<file path="config.mk">
export PLATFORM = ihp-sg13g2
export DESIGN_NAME = tgfa_acc_ctrl
export DESIGN_NICKNAME = d
export VERILOG_FILES = /design/src/rtl/tgfa_acc_pkg.sv /design/src/rtl/tgfa_seq_cnt.sv /design/src/rtl/tgfa_acc_ctrl.sv
export SDC_FILE = /design/constraint.sdc
export NUM_CORES = 1
export LEC_CHECK = 0
export BUFFER_PORTS_ARGS = -buffer_cell sg13g2_buf_2
export CAP_MARGIN = 20
export CELL_PAD_IN_SITES_DETAIL_PLACEMENT = 1
export CELL_PAD_IN_SITES_GLOBAL_PLACEMENT = 1
export CORE_MARGIN = 20
export CORE_UTILIZATION = 37
export CTS_CLUSTER_SIZE = 6
export DETAILED_ROUTE_END_ITERATION = 6
export GPL_TIMING_DRIVEN = 0
export PLACE_DENSITY_LB_ADDON = 0.15
export SETUP_SLACK_MARGIN = 0.3
export SLEW_MARGIN = 30
export SYNTH_ARGS = -nofsm -noshare
export SYNTH_HDL_FRONTEND = slang
export SYNTH_HIERARCHICAL = 1
export SYNTH_SLANG_ARGS = --single-unit
</file>
<file path="constraint.sdc">
create_clock -name CK -period 1.75 [get_ports CK]
set_clock_uncertainty 0.15 [all_clocks]
set_input_delay 0.0875 -clock CK [delete_from_list [all_inputs] [get_ports CK]]
set_output_delay 0.0875 -clock CK [all_outputs]
set_load 0.02 [all_outputs]
</file>
<file path="src/rtl/tgfa_acc_pkg.sv">
// Shared types and default sizes for the neuron accumulation sequencer.
// Cycles through the neuron inputs of a 10-bit TG adder/ff10 datapath.
package tgfa_acc_pkg;

  localparam int DEF_N_IN  = 10;
  localparam int DEF_WIDTH = 10;
  localparam int DEF_SEL_W = 4;

  localparam logic [DEF_WIDTH-1:0] SAT_MAX = '1;

  typedef enum logic [2:0] {
    IDLE,
    CLEAR,
    ACCUM,
    DRAIN,
    LATCH
  } state_e;

endpackage

</file>
<file path="src/rtl/tgfa_seq_cnt.sv">
// Up-counter with synchronous clear and enable.
// It holds at LAST instead of wrapping, and tc flags the terminal count.
module tgfa_seq_cnt
  import tgfa_acc_pkg::*;
#(
  parameter int W    = DEF_SEL_W,
  parameter int LAST = DEF_N_IN - 1
) (
  input  logic         clk,
  input  logic         rst_n,
  input  logic         clr,
  input  logic         en,
  output logic [W-1:0] cnt,
  output logic         tc
);

  logic [W-1:0] cnt_q, cnt_d;

  assign tc  = (cnt_q == W'(LAST));
  assign cnt = cnt_q;

  always_comb begin
    cnt_d = cnt_q;
    if (clr) begin
      cnt_d = '0;
    end else if (en && !tc) begin
      cnt_d = cnt_q + W'(1);
    end
  end

  always_ff @(posedge clk or negedge rst_n) begin
    if (!rst_n) begin
      cnt_q <= '0;
    end else begin
      cnt_q <= cnt_d;
    end
  end

endmodule

</file>
<file path="src/rtl/tgfa_acc_ctrl.sv">
// Handshaked sequencer for the neuron accumulation datapath.
// It clears the registers, steps SEL, drains the pipeline, then latches a saturated result and a fire flag.
module tgfa_acc_ctrl
  import tgfa_acc_pkg::*;
#(
  parameter int N_IN  = DEF_N_IN,
  parameter int WIDTH = DEF_WIDTH,
  parameter int SEL_W = DEF_SEL_W
) (
  input  logic             CK,
  input  logic             RSTB,
  input  logic             START,
  input  logic             ABORT,
  input  logic [WIDTH-1:0] THRESH,
  input  logic [WIDTH-1:0] SUM,
  input  logic             CARRY,
  output logic [SEL_W-1:0] SEL,
  output logic             LOAD_EN,
  output logic             SUM_EN,
  output logic             CLR,
  output logic             BUSY,
  output logic             DONE,
  output logic [WIDTH-1:0] RESULT,
  output logic             OVF,
  output logic             FIRE
);

  state_e           state_q, state_d;
  logic             sticky_q, sticky_d;
  logic             done_q, done_d;
  logic             ovf_q, ovf_d;
  logic             fire_q, fire_d;
  logic [WIDTH-1:0] result_q, result_d;

  logic [SEL_W-1:0] cnt;
  logic             cnt_tc;
  logic             in_accum;
  logic             in_sum_phase;

  assign in_accum     = (state_q == ACCUM);
  assign in_sum_phase = (state_q == ACCUM) || (state_q == DRAIN);

  // The counter sits at zero outside ACCUM/DRAIN, so each ACCUM phase starts from input 0.
  tgfa_seq_cnt #(
    .W    (SEL_W),
    .LAST (N_IN - 1)
  ) u_cnt (
    .clk   (CK),
    .rst_n (RSTB),
    .clr   (!in_sum_phase),
    .en    (in_accum),
    .cnt   (cnt),
    .tc    (cnt_tc)
  );

  assign SEL     = in_sum_phase ? cnt : '0;
  assign LOAD_EN = in_accum;
  assign SUM_EN  = in_sum_phase;
  assign CLR     = (state_q == CLEAR);
  assign BUSY    = (state_q != IDLE);
  assign DONE    = done_q;
  assign RESULT  = result_q;
  assign OVF     = ovf_q;
  assign FIRE    = fire_q;

  // LATCH sees the final sum, including the carry sampled on the DRAIN edge.
  always_comb begin
    state_d  = state_q;
    sticky_d = sticky_q;
    result_d = result_q;
    ovf_d    = ovf_q;
    fire_d   = fire_q;
    done_d   = 1'b0;
    if (ABORT) begin
      state_d = IDLE;
    end else begin
      case (state_q)
        IDLE: begin
          if (START) state_d = CLEAR;
        end
        CLEAR: begin
          sticky_d = 1'b0;
          state_d  = ACCUM;
        end
        ACCUM: begin
          sticky_d = sticky_q | CARRY;
          if (cnt_tc) state_d = DRAIN;
        end
        DRAIN: begin
          sticky_d = sticky_q | CARRY;
          state_d  = LATCH;
        end
        LATCH: begin
          result_d = sticky_q ? {WIDTH{1'b1}} : SUM;
          ovf_d    = sticky_q;
          fire_d   = sticky_q | (SUM >= THRESH);
          done_d   = 1'b1;
          state_d  = IDLE;
        end
        default: state_d = IDLE;
      endcase
    end
  end

  always_ff @(posedge CK or negedge RSTB) begin
    if (!RSTB) begin
      state_q  <= IDLE;
      sticky_q <= 1'b0;
      done_q   <= 1'b0;
      ovf_q    <= 1'b0;
      fire_q   <= 1'b0;
      result_q <= '0;
    end else begin
      state_q  <= state_d;
      sticky_q <= sticky_d;
      done_q   <= done_d;
      ovf_q    <= ovf_d;
      fire_q   <= fire_d;
      result_q <= result_d;
    end
  end

endmodule
</file>
==> flow_summary.toml, run 1 <==
[outcome]
status = "completed"

[yosys]
syn_nets = 156
yosys_warnings = 4
yosysSeqAreaShare = 0.4939
netlist_instances = 131
avgSynthCellArea_um2 = 15.90
synth_seq_cells = 21
synth_ff_type = "dfrbpq_1"
synthesis.area_um2 = 2083
synth_cell_types = 25

[floorplanning]
row_count = 19
fp.dieW_um = 115.0
die_h_um = 115.0
core_area_um2 = 5343
dieArea_um2 = 13230
design.portCount = 46
num_tap_cells = 0
initial_core_util = 0.3898

[power_and_ir_drop]
total_power_w = 0.001232
p_leak_nw = 152.6
ir_drop_v = 0.002502
p_per_area_nw_per_um2 = 429.4

[routing]
routed_wl_mm = 5.044
drt_iter0_drc = 61
drc = 0
num_vias = 1109
vias_per_cell = 5.383
detail-route-antenna-nets = 0
wl_per_cell_um = 24.49
drtPass1Iterations = 4

[place]
place_congestion = 0.5018
dp_hpwl_mm = 3.922
port_buffers = 45

[clock_tree]
cts_buffers = 5
cts_buffer_depth = 2
clock_latency_ns = 0.19
cts_tree = "done"
clk_pin_slew_ns = 0.05
clock_sinks = 21
root_buffer = "buf_4"
htree_levels = 2

[critical_path]
crit_path_top_delay_cell = "dlygate4sd3_1"
slowest_delay_ns = 0.39
endpoint_kind = "register"
path_cells = "nor2b_2, and3_1, a21oi_1, nor4_1, dlygate4sd3_1"
required_ns = 1.68
crit_type = "register to register"
crit_path_max_fanout = 3
worstSetupStartpointType = "register"
crit_arrival_ns = 1.23
path_buf_inv = 1
cp_top_family = "buffers and inverters"

[grt]
grt_usage = 0.05304
grt_pass1_wl_mm = 7.444
grt_pass1_vias = 1166
grt_antenna_before_repair = 0
gr-total-overflow = 0
grt_max_degree = 9

[timing]
max_slew_margin = 0.9010
finalSetupViolations = 0
max_freq_mhz = 768.9
hold_viol_final = 0
min_period_ns = 1.301
slew_violations = 0
tightest_slew_ns = 0.2483
fin_tns_setup_ns = 0
rsz0062_at_grt = "no"
drv_fanout = 0
post-route-period-util = 0.7432

[min_path]
hold_path_class = "primary input to register"

[finish]
area_delta_synth_final_pct = 37.72
drive_gt1_frac = 0.3010
diodes = 0
fin_nets = 230

[flow_run]
cap_violations = 0
flip-flops by register name (all words and copies together), names as in the netlist:
| signal | flops |
|---|---|
| state_q | 3 |
| RESULT | 10 |
| sticky_q | 1 |
| OVF | 1 |
| DONE | 1 |
| FIRE | 1 |
| u_cnt/cnt | 4 |
routing by layer:
metal,up-vias,track usage,routed length (µm),share of wire
Metal1,601,-,-,-
Metal2,499,0.1361,2879,0.57
Metal3,9,0.08258,2127,0.42
Metal4,0,0,37,0.0073
Metal5,-,0,0,0
per-stage QoR:
step	instances	util	cell area, µm²	hold WS (ns)	worst slack, ns
floorplan	131	-	2087	-0.002370	0.3197
global placement	176	0.4669	2495	0.08958	0.3727
detailed placement	182	0.4750	2538	0.08985	0.3118
CTS	203	0.5321	2843	0.01472	0.2905
global route	206	0.5368	2869	0.05951	0.3492
finish	206	0.5368	2869	0.05119	0.4494
timing repair:
action                                  CTS  global route
hold endpoints to repair                 13             0
setup buffers                             0             3
endpoints found under the setup margin    1             9
hold buffers                             13             0
pin swaps                                 0             1
gates resized for setup                   1             1
cell usage after synthesis (2+ instances only):
library cell | instances | share of area
nor3_1 | 2 | 0.0087
nand4_1 | 3 | 0.016
xor2_1 | 5 | 0.035
buf_8 | 4 | 0.045
a22oi_1 | 2 | 0.010
and3_1 | 2 | 0.012
nand2_1 | 5 | 0.017
a21oi_1 | 7 | 0.030
nor2b_1 | 5 | 0.022
nand2b_1 | 8 | 0.035
o21ai_1 | 24 | 0.10
and2_1 | 6 | 0.026
nor2_1 | 9 | 0.031
dfrbpq_1 | 21 | 0.49
inv_1 | 18 | 0.047
area by class of cell:
| cell class | instances | area [µm²] |
|---|---|---|
| plain buffers | 5 | 101.6 |
| clock buffers | 5 | 72.58 |
| clock inverters | 3 | 16.33 |
| fillers | 389 | 2475 |
| inverters | 18 | 99.79 |
| multi-input cells | 87 | 861.8 |
| flip-flops and latches | 21 | 1029 |
| repair buffers | 67 | 687.7 |
logic make-up after synthesis:
logic type	after synthesis	share of synthesized area
xor+xnor	5	0.03484
mux	1	0.009582
flops	21	0.4939
simple gates	46	0.2073
compound gates	35	0.1585
buf+inv	23	0.09582
power by group:
| part | total, W | switching [W] | internal [W] |
|---|---|---|---|
| Clock | 0.000225 | 0.000115 | 0.000110 |
| Combinational | 0.000249 | 0.000131 | 0.000118 |
| Sequential | 0.000758 | 0.0000227 | 0.000735 |
| Total | 0.00123 | 0.000268 | 0.000963 |
worst reg2reg max path, delay by kind of cell (launching register included):
family,cells,stage delay [ns]
flip-flops,1,0.22
buffers and inverters,1,0.39
AND/OR/NAND/NOR,3,0.37
AO/OA/AOI/OAI,1,0.06
placed cells by master, fill, tap and decap left out, types with 6 or more instances in the layout:
master	instances
a21oi_1	7
and2_1	6
dfrbpq_1	21
buf_2	46
nand2b_1	8
buf_1	9
inv_1	20
nor2_1	8
dlygate4sd3_1	13
o21ai_1	24
worst paths after layout:
check / start / slack (ns) / cells after the start / endpoint
max in group asynchronous: RSTB / 1.00 / 3 / OVF
max reg2reg: u_cnt/cnt[3] / 0.45 / 5 / state_q[0]
min: THRESH[4] / 0.05 / 5 / FIRE
max: u_cnt/cnt[3] / 0.45 / 5 / state_q[0]
min in group asynchronous: RSTB / 0.14 / 2 / RESULT[6]
min reg2reg: RESULT[2] / 0.15 / 2 / RESULT[2]
No activity file was read; power rests on OpenSTA's default activity.
==> run 2, diff against run 1 <==
clock period = 1.3 ns   (was 1.75 ns; I/O delays follow)
==> run 2 against run 1 <==
  * Clock power up 36%
  * Critical path depth increased by 2
  * Global-route usage rose by 0.82 points
  * Power up 39%
  * Sequential share of layout area shrank 4.6 points
  * Sequential cell count did not move
  * Combinational power up 57%
  * Sequential power is 35% higher
  * Fmax rose by 6.2%
  * Cell count rose by 11%
==> flow_summary.toml, run 2 (same netlist as run 1, synthesis figures left out) <==
[min_path]
hold_path_class = "primary input to register"

[floorplanning]
initial_core_util = 0.3898
num_tap_cells = 0
design.portCount = 46
dieArea_um2 = 13230
fp.dieW_um = 115.0
row_count = 19
die_h_um = 115.0
core_area_um2 = 5343

[finish]
multi_input_area_um2 = 880.0
utilization = 0.6197
layout.cells.non_filler = 228
fin_nets = 252
layout_common_cells = "buf_2, o21ai_1, inv_1"
fillers = 374
diodes = 0
area_delta_synth_final_pct = 58.97
drive_gt1_frac = 0.3684
final_common_cell = "buf_2"
largest_register_ff_count = 10
final-seq-area_um2 = 1036

[power_and_ir_drop]
ir_drop_v = 0.005567
p_leak_nw = 130.1
p_per_area_nw_per_um2 = 518.7

[routing]
metal3_length_mm = 2.332
drc = 0
num_vias = 1226
drt_iter0_drc = 47
routed.top_layer = "Metal4"
drtPass1Iterations = 4
detail-route-antenna-nets = 0
vias_per_cell = 5.377
wl_per_cell_um = 26.04
drt-metal2-wl_mm = 3.480
metal4_wirelength_um = 125
routed_wl_mm = 5.938

[place]
dp_slack_ns = -0.1201
place_congestion = 0.5047
port_buffers = 45
dp.cells = 182
dp_hpwl_mm = 3.951

[critical_path]
slowest_delay_ns = 0.22
cp_top_family = "buffers and inverters"
path_buf_inv = 5
crit_path_max_fanout = 3
endpoint_kind = "register"
crit_type = "register to register"
crit_path_top_delay_cell = "nor4_2"
worstSetupStartpointType = "register"
required_ns = 1.22
path_cells = "inv_1, nor4_2, buf_1, buf_1, buf_1, buf_2, mux2_2"
crit_arrival_ns = 1.15
crit_top_cell = "buf_1"

[timing]
post-route-period-util = 0.9424
worst_slack_ns = 0.07492
slew_violations = 0
max_freq_mhz = 816.3
finalSetupViolations = 0
max_slew_margin = 0.9040
rsz0062_at_grt = "yes"
fin_tns_setup_ns = 0
min_period_ns = 1.225
drv_fanout = 0
tightest_slew_ns = 0.2408
hold_viol_final = 0

[clock_tree]
root_buffer = "buf_4"
clock_latency_ns = 0.19
cts_buffer_depth = 2
clk_pin_slew_ns = 0.05
cts_buffers = 5
cts_tree = "done"
clock_sinks = 21
htree_levels = 2

[grt]
gr-total-overflow = 0
grt_max_degree = 9
grt_antenna_before_repair = 0
grt_usage = 0.06126
grt_pass1_wl_mm = 8.661
grt_pass1_vias = 1309

[flow_run]
cap_violations = 0

[outcome]
status = "completed"
-- run 2: cell types whose count changed in the layout (fill, tap and decap cells not counted), sizes merged --
| cell | change |
|---|---|
| buf | +22 |
-- run 2: cell type report --
class / count / area share
Timing Repair Buffer: 89 / 0.3271
Sequential cell: 21 / 0.3129
Multi-Input combinational cell: 87 / 0.2658
Buffer: 5 / 0.03726
Inverter: 18 / 0.03014
Clock buffer: 5 / 0.02192
Clock inverter: 3 / 0.004932
-- run 2: power breakdown --
| group | internal (W) | switching (W) | total [W] |
|---|---|---|---|
| Sequential | 0.000991 | 0.0000298 | 0.00102 |
| Combinational | 0.000196 | 0.000195 | 0.000391 |
| Clock | 0.000149 | 0.000157 | 0.000306 |
-- run 2: timing repair --
action / CTS / global route
setup buffers: 17 / 8
resized for setup: 19 / 18
endpoints found under the hold margin: 14 / 0
endpoints found under the setup margin: 23 / 27
hold buffers: 13 / 0
pin swaps: 7 / 7
-- run 2: through the flow --
step / instance area (µm²) / power (W) / hold WS (ns)
5_1_grt: 3311 / 0.001794 / 0.05592
3_3_place_gp: 2500 / 0.001335 / 0.06393
3_5_place_dp: 2544 / 0.001346 / 0.06265
2_1_floorplan: 2092 / 0.001195 / -0.02487
4_1_cts: 3117 / 0.001694 / 0.02662
6_report: 3311 / 0.001717 / 0.03936
-- run 2: final timing paths --
check                           start    endpoint  slack [ns]  cells after the start
max                        state_q[2]         OVF        0.07                      7
min                         THRESH[4]        FIRE        0.04                      5
max reg2reg                state_q[2]         OVF        0.07                      7
min reg2reg                 RESULT[7]   RESULT[7]        0.15                      2
max in group asynchronous        RSTB  state_q[0]        0.56                      3
min in group asynchronous        RSTB   RESULT[7]        0.13                      2
-- run 2: worst register-to-register path: cells and delay by family (launching register included) --
family,cells,stage delay (ns)
multiplexers,1,0.17
flip-flops,1,0.20
buffers and inverters,5,0.38
AND/OR/NAND/NOR,1,0.22
-- run 2: per-layer routing --
layer	vias up	GRT usage
Metal1	642	-
Metal2	566	0.1664
Metal3	18	0.08766
Metal5	-	0
Metal4	0	0.001119
